===== config.mk =====
export PLATFORM = ihp-sg13g2
export DESIGN_NAME = spi_counter_tx
export DESIGN_NICKNAME = d
export VERILOG_FILES = /design/src/rtl/spi_counter_pkg.sv /design/src/rtl/spi_half_tick.sv /design/src/rtl/spi_counter_tx.sv
export SDC_FILE = /design/constraint.sdc
export NUM_CORES = 1
export LEC_CHECK = 0
export BUFFER_PORTS_ARGS = -buffer_cell sg13g2_buf_2
export CORE_MARGIN = 20
export CORE_UTILIZATION = 45
export CTS_CLUSTER_DIAMETER = 100
export DETAILED_ROUTE_END_ITERATION = 7
export PLACE_DENSITY = 0.65
export SYNTH_ARGS = -nofsm -noshare
export SYNTH_HDL_FRONTEND = slang
export SYNTH_SLANG_ARGS = --single-unit

===== constraint.sdc =====
create_clock -name clk -period 2.2 [get_ports clk]
set_input_delay 0.33 -clock clk [delete_from_list [all_inputs] [get_ports clk]]
set_output_delay 0.33 -clock clk [all_outputs]
set_load 0.01 [all_outputs]

===== src/rtl/spi_counter_pkg.sv =====
// spi_counter_pkg: shared types and helpers for the counter SPI transmitter.
//   DATA_W / FRAME_W : counter width and SPI frame width
//   spi_tx_state_e   : transmitter FSM states
//   pack_frame()     : builds {p, 1'b0, data}. When SPI_COUNTER_TX_PARITY_EN is
//                      defined, p is odd parity over data; otherwise p = 0.
package spi_counter_pkg;
  localparam int DATA_W  = 14;
  localparam int FRAME_W = 16;

  typedef enum logic [2:0] {
    IDLE,
    CS_SETUP,
    SHIFT,
    CS_HOLD,
    GAP
  } spi_tx_state_e;

  function automatic logic [FRAME_W-1:0] pack_frame(input logic [DATA_W-1:0] d);
    logic p;
`ifdef SPI_COUNTER_TX_PARITY_EN
    // Odd parity: {p, d} always holds an odd number of ones.
    p = ~^d;
`else
    p = 1'b0;
`endif
    return {p, 1'b0, d};
  endfunction
endpackage


===== src/rtl/spi_half_tick.sv =====
// spi_half_tick: SCLK half-period divider.
//   clk, reset : system clock, async active-high reset
//   clr        : synchronous clear, restarts the count at 0
//   tick       : one-cycle pulse while the count sits at H-1
module spi_half_tick #(
  parameter int H = 2
) (
  input  logic clk,
  input  logic reset,
  input  logic clr,
  output logic tick
);
  localparam int W = (H > 2) ? $clog2(H) : 1;

  logic [W-1:0] cnt;

  assign tick = (cnt == W'(H - 1));

  always_ff @(posedge clk or posedge reset) begin
    if (reset)            cnt <= '0;
    else if (clr || tick) cnt <= '0;
    else                  cnt <= cnt + 1'b1;
  end
endmodule


===== src/rtl/spi_counter_tx.sv =====
// spi_counter_tx: SPI mode-0 master sending one 16-bit counter frame per start.
//   CLK_DIV : SCLK half-period H in clk cycles (H >= 2)
//   clk, reset : system clock, async active-high reset
//   start   : transmit request, honoured only in IDLE
//   data    : 14-bit counter value, latched when start is accepted
//   sclk, mosi, cs_n : SPI pins, all registered
//   busy    : frame in progress (setup through inter-frame gap)
//   done    : one-cycle pulse on return to IDLE
// Build option: SPI_COUNTER_TX_PARITY_EN puts odd parity in frame bit 15.
module spi_counter_tx
  import spi_counter_pkg::*;
#(
  parameter int CLK_DIV = 50
) (
  input  logic              clk,
  input  logic              reset,
  input  logic              start,
  input  logic [DATA_W-1:0] data,
  output logic              sclk,
  output logic              mosi,
  output logic              cs_n,
  output logic              busy,
  output logic              done
);
  generate
    if (CLK_DIV < 2) begin : g_bad_div
      $error("spi_counter_tx: CLK_DIV must be >= 2");
    end
  endgenerate

  spi_tx_state_e      state, state_n;
  logic [FRAME_W-1:0] sr, sr_n, frame_w;
  logic [4:0]         bit_cnt, bit_cnt_n;
  logic               sclk_q, sclk_n, mosi_q, mosi_n, cs_q, cs_n_n;
  logic               busy_q, busy_n, done_q, done_n;
  logic               tick, clr;

  assign frame_w = pack_frame(data);
  // Divider restarts on every state change so each state lasts exactly H cycles.
  assign clr     = (state_n != state);

  spi_half_tick #(.H(CLK_DIV)) u_tick (
    .clk   (clk),
    .reset (reset),
    .clr   (clr),
    .tick  (tick)
  );

  // Next-state and next-output logic; outputs are registered from these so
  // every pin changes on the same edge as the state it belongs to.
  always_comb begin
    state_n   = state;
    sr_n      = sr;
    bit_cnt_n = bit_cnt;
    sclk_n    = sclk_q;
    mosi_n    = mosi_q;
    cs_n_n    = cs_q;
    done_n    = 1'b0;
    case (state)
      IDLE: begin
        if (start) begin
          state_n   = CS_SETUP;
          sr_n      = frame_w;
          bit_cnt_n = 5'd15;
          cs_n_n    = 1'b0;
          sclk_n    = 1'b0;
          mosi_n    = frame_w[FRAME_W-1];
        end
      end
      CS_SETUP: begin
        mosi_n = sr[FRAME_W-1];
        if (tick) begin
          state_n = SHIFT;
          sclk_n  = 1'b1;
        end
      end
      SHIFT: begin
        if (tick) begin
          if (sclk_q) begin
            // Falling edge: present the next bit, except after bit 0.
            sclk_n = 1'b0;
            if (bit_cnt != 5'd0) begin
              sr_n   = {sr[FRAME_W-2:0], 1'b0};
              mosi_n = sr[FRAME_W-2];
            end
          end else if (bit_cnt == 5'd0) begin
            state_n = CS_HOLD;
          end else begin
            bit_cnt_n = bit_cnt - 5'd1;
            sclk_n    = 1'b1;
          end
        end
      end
      CS_HOLD: begin
        if (tick) begin
          state_n = GAP;
          cs_n_n  = 1'b1;
          mosi_n  = 1'b0;
        end
      end
      GAP: begin
        if (tick) begin
          state_n = IDLE;
          done_n  = 1'b1;
        end
      end
      default: begin
        state_n = IDLE;
        cs_n_n  = 1'b1;
        sclk_n  = 1'b0;
        mosi_n  = 1'b0;
      end
    endcase
    busy_n = (state_n != IDLE);
  end

  always_ff @(posedge clk or posedge reset) begin
    if (reset) begin
      state   <= IDLE;
      sr      <= '0;
      bit_cnt <= '0;
      sclk_q  <= 1'b0;
      mosi_q  <= 1'b0;
      cs_q    <= 1'b1;
      busy_q  <= 1'b0;
      done_q  <= 1'b0;
    end else begin
      state   <= state_n;
      sr      <= sr_n;
      bit_cnt <= bit_cnt_n;
      sclk_q  <= sclk_n;
      mosi_q  <= mosi_n;
      cs_q    <= cs_n_n;
      busy_q  <= busy_n;
      done_q  <= done_n;
    end
  end

  assign sclk = sclk_q;
  assign mosi = mosi_q;
  assign cs_n = cs_q;
  assign busy = busy_q;
  assign done = done_q;
endmodule


Word level (Yosys, flattened, before mapping)
Cells that the tools add are included.
{"block": "totals", "register_bits": 35, "latchBits": 0, "mem_bits_rw": 0, "rom_bits": 0, "in_bits": 17, "output_inout_bits": 5, "elab_cells": 74, "memories": 0}
{"block": "classes", "n_addsub": 2, "n_mul": 0, "n_div": 0, "magnitude_cmp": 0, "n_eq_ne": 14, "shifts": 0, "mux": 33, "n_bitwise": 3, "reduce_logical": 13}
{"cell": "two-way mux 16 bit", "n": 4}
{"cell": "one-hot mux 16 bit (2 select lines)", "n": 1}
{"cell": "two-way mux 3 bit", "n": 7}
{"cell": "two-way mux 5 bit", "n": 4}
{"cell": "one-hot mux 3 bit (5 select lines)", "n": 1}
{"cell": "two-way mux 1 bit", "n": 11}
{"cell": "inequality test 2 bit (second input constant)", "n": 5}
{"cell": "one-hot mux 5 bit (2 select lines)", "n": 1}
{"cell": "AND reduction 5 bit", "n": 2}
{"cell": "adder 6 x 1 -> 6 bit (second input constant)", "n": 1}
{"cell": "== test 3 x 2 -> 1 bit (second input constant)", "n": 2}
{"cell": "== test 6 bit (second input constant)", "n": 1}
{"cell": "two-way mux 6 bit", "n": 1}
{"cell": "inequality test 2 x 1 -> 1 bit (second input constant)", "n": 3}
{"cell": "AND reduction 6 bit", "n": 1}
{"cell": "zero test 5 bit", "n": 1}
{"cell": "one-hot mux 1 bit (5 select lines)", "n": 1}
{"cell": "nonzero test 5 bit", "n": 1}
{"cell": "subtractor 5 x 1 -> 5 bit (second input constant)", "n": 1}
{"cell": "one-hot mux 1 bit (4 select lines)", "n": 1}
{"cell": "AND reduction 4 bit", "n": 1}
{"cell": "== test 3 x 1 -> 1 bit (second input constant)", "n": 1}
{"cell": "== test 3 bit (second input constant)", "n": 1}
{"cell": "zero test 3 bit", "n": 1}
{"cell": "9 further kinds", "n": 11}

Longest topological paths before layout
{"block": "logic_depth", "ltp_word": 8, "ltp_mapped": 6, "depth_no_buf": 4}

Hierarchy
A second synthesis with hierarchy kept.
{"block": "unflattened", "hier_cells": 172, "hier_area_um2": 3291.2}
{"module": "spi_counter_tx", "n_inst": 1, "cells_each": 144, "area_per_inst_um2": 2768.7, "seq_area_each_um2": 1420.7}
{"module": "spi_half_tick", "n_inst": 1, "cells_each": 28, "area_per_inst_um2": 522.5, "seq_area_each_um2": 293.9}

Least setup slack after synthesis
Ideal clock, no wire load.
{"block": "synth_path", "path_type": "register -> register", "from": "reg bit_cnt[0]", "to": "reg sr[10]", "setup_time_ns": 0.138, "arrival_ns": 0.963, "required_time_ns": 2.062, "setup_slack_ns": 1.098, "path_stages_with_launch": 6, "n_path_buf": 1, "period_less_slack_ns": 1.102, "cell_sequence": "dfrbpq_1 or4_1 o21ai_1 nor3_2 buf_8 a221oi_1"}
{"block": "synth_between", "elab_chain_len": 3}
{"item": "start: declaration", "line_no": "spi_counter_tx.sv:33", "text": "logic [4:0] bit_cnt, bit_cnt_n;"}
{"item": "start signal: assignment", "line_no": "spi_counter_tx.sv:130", "text": "bit_cnt <= bit_cnt_n;"}
{"item": "nonzero test 5 bit", "line_no": "spi_counter_tx.sv:82", "text": "if (bit_cnt != 5'd0) begin"}
{"item": "inequality test 2 bit (no source line)"}
{"item": "AND reduction 5 bit (no source line)"}
{"item": "end signal: assignment", "line_no": "spi_counter_tx.sv:129", "text": "sr <= sr_n;"}
{"item": "end: declaration", "line_no": "spi_counter_tx.sv:32", "text": "logic [FRAME_W-1:0] sr, sr_n, frame_w;"}
No other way between the ends.
A chain may end at the register's enable or synchronous reset.

Final worst setup path
{"block": "layout_path", "from": "reg u_tick.cnt[0]", "to": "reg sr[7]"}
{"block": "layout_between", "elab_chain_len": 3}
{"item": "start: declaration", "line_no": "spi_half_tick.sv:15", "text": "logic [W-1:0] cnt;"}
{"item": "start signal: assignment", "line_no": "spi_half_tick.sv:22", "text": "else cnt <= cnt + 1'b1;"}
{"item": "== test 6 bit", "line_no": "spi_half_tick.sv:17", "text": "assign tick = (cnt == W'(H - 1));"}
{"item": "inequality test 2 x 1 -> 1 bit (no source line)"}
{"item": "AND reduction 5 bit (no source line)"}
No other way between the ends.

==> run_results.csv <==
group,metric,value,unit
detailed_routing,num_vias,1634,
placed_design,place.gp.congestion,0.478,
die,io-pin-count,22,
sta,worst_slew_pin_tran,0.407,ns
sta,setup_tns,0,ns
worst_setup_path,cp_slowest_stage_delay,0.41,ns
worst_setup_path,critical_register_to_register_path_startpoint,"u_tick.cnt[0]",
min_path,worst_hold_path.endpoint,"sr[0]",
clocking,tritoncts,"done",
logic_synthesis,synth_cells,222,
die,dieArea,16300,um^2
final_layout,syn_to_final_growth,10.7,%
worst_setup_path,setup.reg_to_reg.worst_slack,0.69,ns
logic_synthesis,postSynthAreaPerCell,15.6,um^2
min_path,hold_class,"in2reg",
final_layout,layout_commonest_cell,"sg13g2_nor2_1",
logic_synthesis,yosysSeqAreaShare,0.495,
die,design.core.area,7260,um^2
sta,maxSlewViolCount,0,
logic_synthesis,yosys_warnings,1,
global_routing,grt.total_usage,0.0569,
die,die_height,128,um
logic_synthesis,postSynthRegisterBits,35,
clocking,clock-sinks,35,
worst_setup_path,worstPathCellList,"nand2b_1 -> nor3_2 -> nand4_1 -> buf_1 -> a221oi_1",
sta,max_clock_freq,0.661,GHz
final_layout,num-fill-cells,441,
clocking,maximum_number_of_buffers_from_clock_root_to_sink,2,
global_routing,first_global_vias,1756,
die,rows,22,
logic_synthesis,synth_nets,239,
pwr,max-vdd-ir-drop,0.00159,V
die,initial_utilization,0.477,
sta,count_of_endpoints_failing_hold_in_the_final_timing_report,0,
min_path,hold_depth,3,
sta,min_period,1.51,ns
detailed_routing,route.antenna.remaining_nets,0,
global_routing,grt_first_pass_wirelength,10200,um
status,status,"completed",
clocking,cts_buf_count,9,
final_layout,most_frequent_cells_in_the_layout,"sg13g2_nor2_1 (45), sg13g2_dfrbpq_1 (35), sg13g2_inv_1 (28), sg13g2_buf_2 (21), sg13g2_a221oi_1 (17)",
clocking,clk_latency,0.23,ns
worst_setup_path,critical_path.endpoint_type,"flop",
sta,worst_slack,0.687,ns
worst_setup_path,timing.reg2reg.worst_path_depth,5,
die,tap-cell-count,0,
placed_design,port_buffers,21,
detailed_routing,detail_route.wirelength,6100,um
clocking,root_cell_of_the_clock_tree,"sg13g2_buf_4",
detailed_routing,dr.pass1.iters,4,
final_layout,drive_gt1_frac,0.133,
detailed_routing,drc,0,
global_routing,grt_start_max_net_pins,9,
final_layout,non_filler_cell_area_final,3840,um^2
pwr,power.density,306,nW/um^2
sta,timing.final.crit_share,0.688,
logic_synthesis,synthesis.area,3470,um^2
placed_design,dpl-instance-area,3680,um^2
detailed_routing,route.detailed.wl_per_inst,23.2,um
clocking,postCtsHoldBufs,0,
worst_setup_path,regToRegEndpoint,"sr[7]",
min_path,holdCritStartpoint,"data[0]",
sta,max_fanout_violation_count,0,
job,drv_cap,0,
final_layout,n_antenna_cell,0,
global_routing,grt_remaining_overflow,0,
sta,worst_relative_slew_slack,0.838,
clocking,htreeDepth,3,
sta,report.final.setup_viol,0,
placed_design,preCtsSetupSlack,0.694,ns
worst_setup_path,crit_arrival,1.60,ns
sta,rsz0062_at_grt,"no",
worst_setup_path,type_of_origin_of_the_critical_path,"flop",
clocking,cts_setup_buffers,0,
worst_setup_path,required,2.28,ns
worst_setup_path,critPathKind,"reg2reg",
die,die_w,128,um
logic_synthesis,synth.lib_cells_used.distinct,31,
sta,timing.clock.skew,0.00415,ns
detailed_routing,drt_first_iter_violations,156,
clocking,path_clk_slew,0.04,ns
pwr,power.static_leakage,0.225,uW
worst_setup_path,crit_path_max_fanout,8,
detailed_routing,vias_per_instance,6.21,
placed_design,place.detailed.hpwl,4620,um
clocking,cts.repair.resized,0,
final_layout,num-nets-final,277,
worst_setup_path,timing.critical_path.slowest_stage_cell,"sg13g2_nand4_1",
global_routing,antenna_found_initial,0,
## layer usage
| layer | track usage | wire length [um] | up-vias |
|---|---|---|---|
| Metal3 | 0.0980 | 2860 | 21 |
| Metal2 | 0.133 | 3110 | 742 |
| Metal5 | 0 | 0 | - |
| Metal4 | 0.00117 | 125 | 0 |
| Metal1 | - | - | 871 |
## synthesized netlist by cell type
master	count	share of area
sg13g2_buf_2	3	0.0079
sg13g2_nor3_2	2	0.0094
sg13g2_and2_1	4	0.010
sg13g2_a22oi_1	4	0.013
sg13g2_a21oi_1	6	0.016
sg13g2_nor2b_2	1	0.0037
sg13g2_nor3_1	5	0.013
sg13g2_xnor2_1	2	0.0084
sg13g2_o21ai_1	6	0.016
sg13g2_and3_1	1	0.0037
sg13g2_or4_1	1	0.0042
sg13g2_and4_1	1	0.0042
sg13g2_buf_8	1	0.0068
sg13g2_inv_1	23	0.036
sg13g2_nand2b_1	8	0.021
sg13g2_nor2_1	45	0.094
sg13g2_nor2b_1	9	0.024
sg13g2_dfrbpq_1	35	0.49
sg13g2_or3_2	1	0.0042
sg13g2_or2_1	2	0.0052
sg13g2_xor2_1	2	0.0084
sg13g2_nand2b_2	1	0.0042
sg13g2_nand3_1	5	0.013
sg13g2_a221oi_1	17	0.071
sg13g2_nand4_1	9	0.028
sg13g2_buf_1	6	0.013
sg13g2_a21o_1	5	0.018
sg13g2_nand2_1	9	0.019
sg13g2_nand3b_1	2	0.0073
sg13g2_nor4_1	4	0.013
sg13g2_mux2_1	2	0.010
## cell type report
| type | count | area [um^2] | area share |
|---|---|---|---|
| repair buffers | 37 | 307 | 0.0799 |
| flip-flops and latches | 35 | 1710 | 0.447 |
| inverters | 23 | 125 | 0.0326 |
| multi-input cells | 154 | 1530 | 0.399 |
| clock inverters | 5 | 27.2 | 0.00710 |
| clock buffers | 9 | 131 | 0.0341 |
## where the power goes
group | internal, uW | switching [uW]
logic | 8.98 | 11.7
registers | 843 | 0
clock network | 156 | 152
total | 1010 | 164
## stage by stage
stage | hold slack [ns] | power (uW) | utilization | std cells
4_1_cts | 0.258 | 1180 | 0.528 | 263
3_5_place_dp | 0.281 | 874 | 0.506 | 249
2_1_floorplan | 0.256 | 860 | - | 222
3_3_place_gp | 0.279 | 874 | 0.506 | 249
6_report | 0.265 | 1170 | 0.528 | 263
5_1_grt | 0.251 | 1210 | 0.528 | 263
## cell families after synthesis
group,synth area share
AND/OR/NAND/NOR,0.281
AO/OA/AOI/OAI,0.133
flip-flops,0.495
buffers and inverters,0.0634
XOR/XNOR,0.0168
multiplexers,0.0105
## sequential cells by signal, indices dropped and copies added, names as in the netlist
| signal | cells |
|---|---|
| state | 3 |
| bit_cnt | 5 |
| sclk | 1 |
| u_tick.cnt | 6 |
| done | 1 |
| sr | 16 |
| mosi | 1 |
| cs_n | 1 |
| busy | 1 |
## worst max-delay path, delay by kind of cell, from the launching register on
family	cells	cell delay, ns
AND/OR/NAND/NOR	3	0.74
AO/OA/AOI/OAI	1	0.16
flip-flops	1	0.24
buffers and inverters	1	0.23
## worst max path at each step
stage | endpoint | cells past startpoint | from | slack [ns]
4_1_cts | sr[7] | 5 | u_tick.cnt[0] | 0.68
3_3_place_gp | sr[6] | 5 | u_tick.cnt[0] | 0.74
6_report | sr[7] | 5 | u_tick.cnt[0] | 0.69
2_1_floorplan | bit_cnt[0] | 1 | reset | 1.05
3_5_place_dp | sr[7] | 5 | u_tick.cnt[0] | 0.69
5_1_grt | sr[8] | 5 | u_tick.cnt[0] | 0.52
Power figures use the tool's default switching activity.
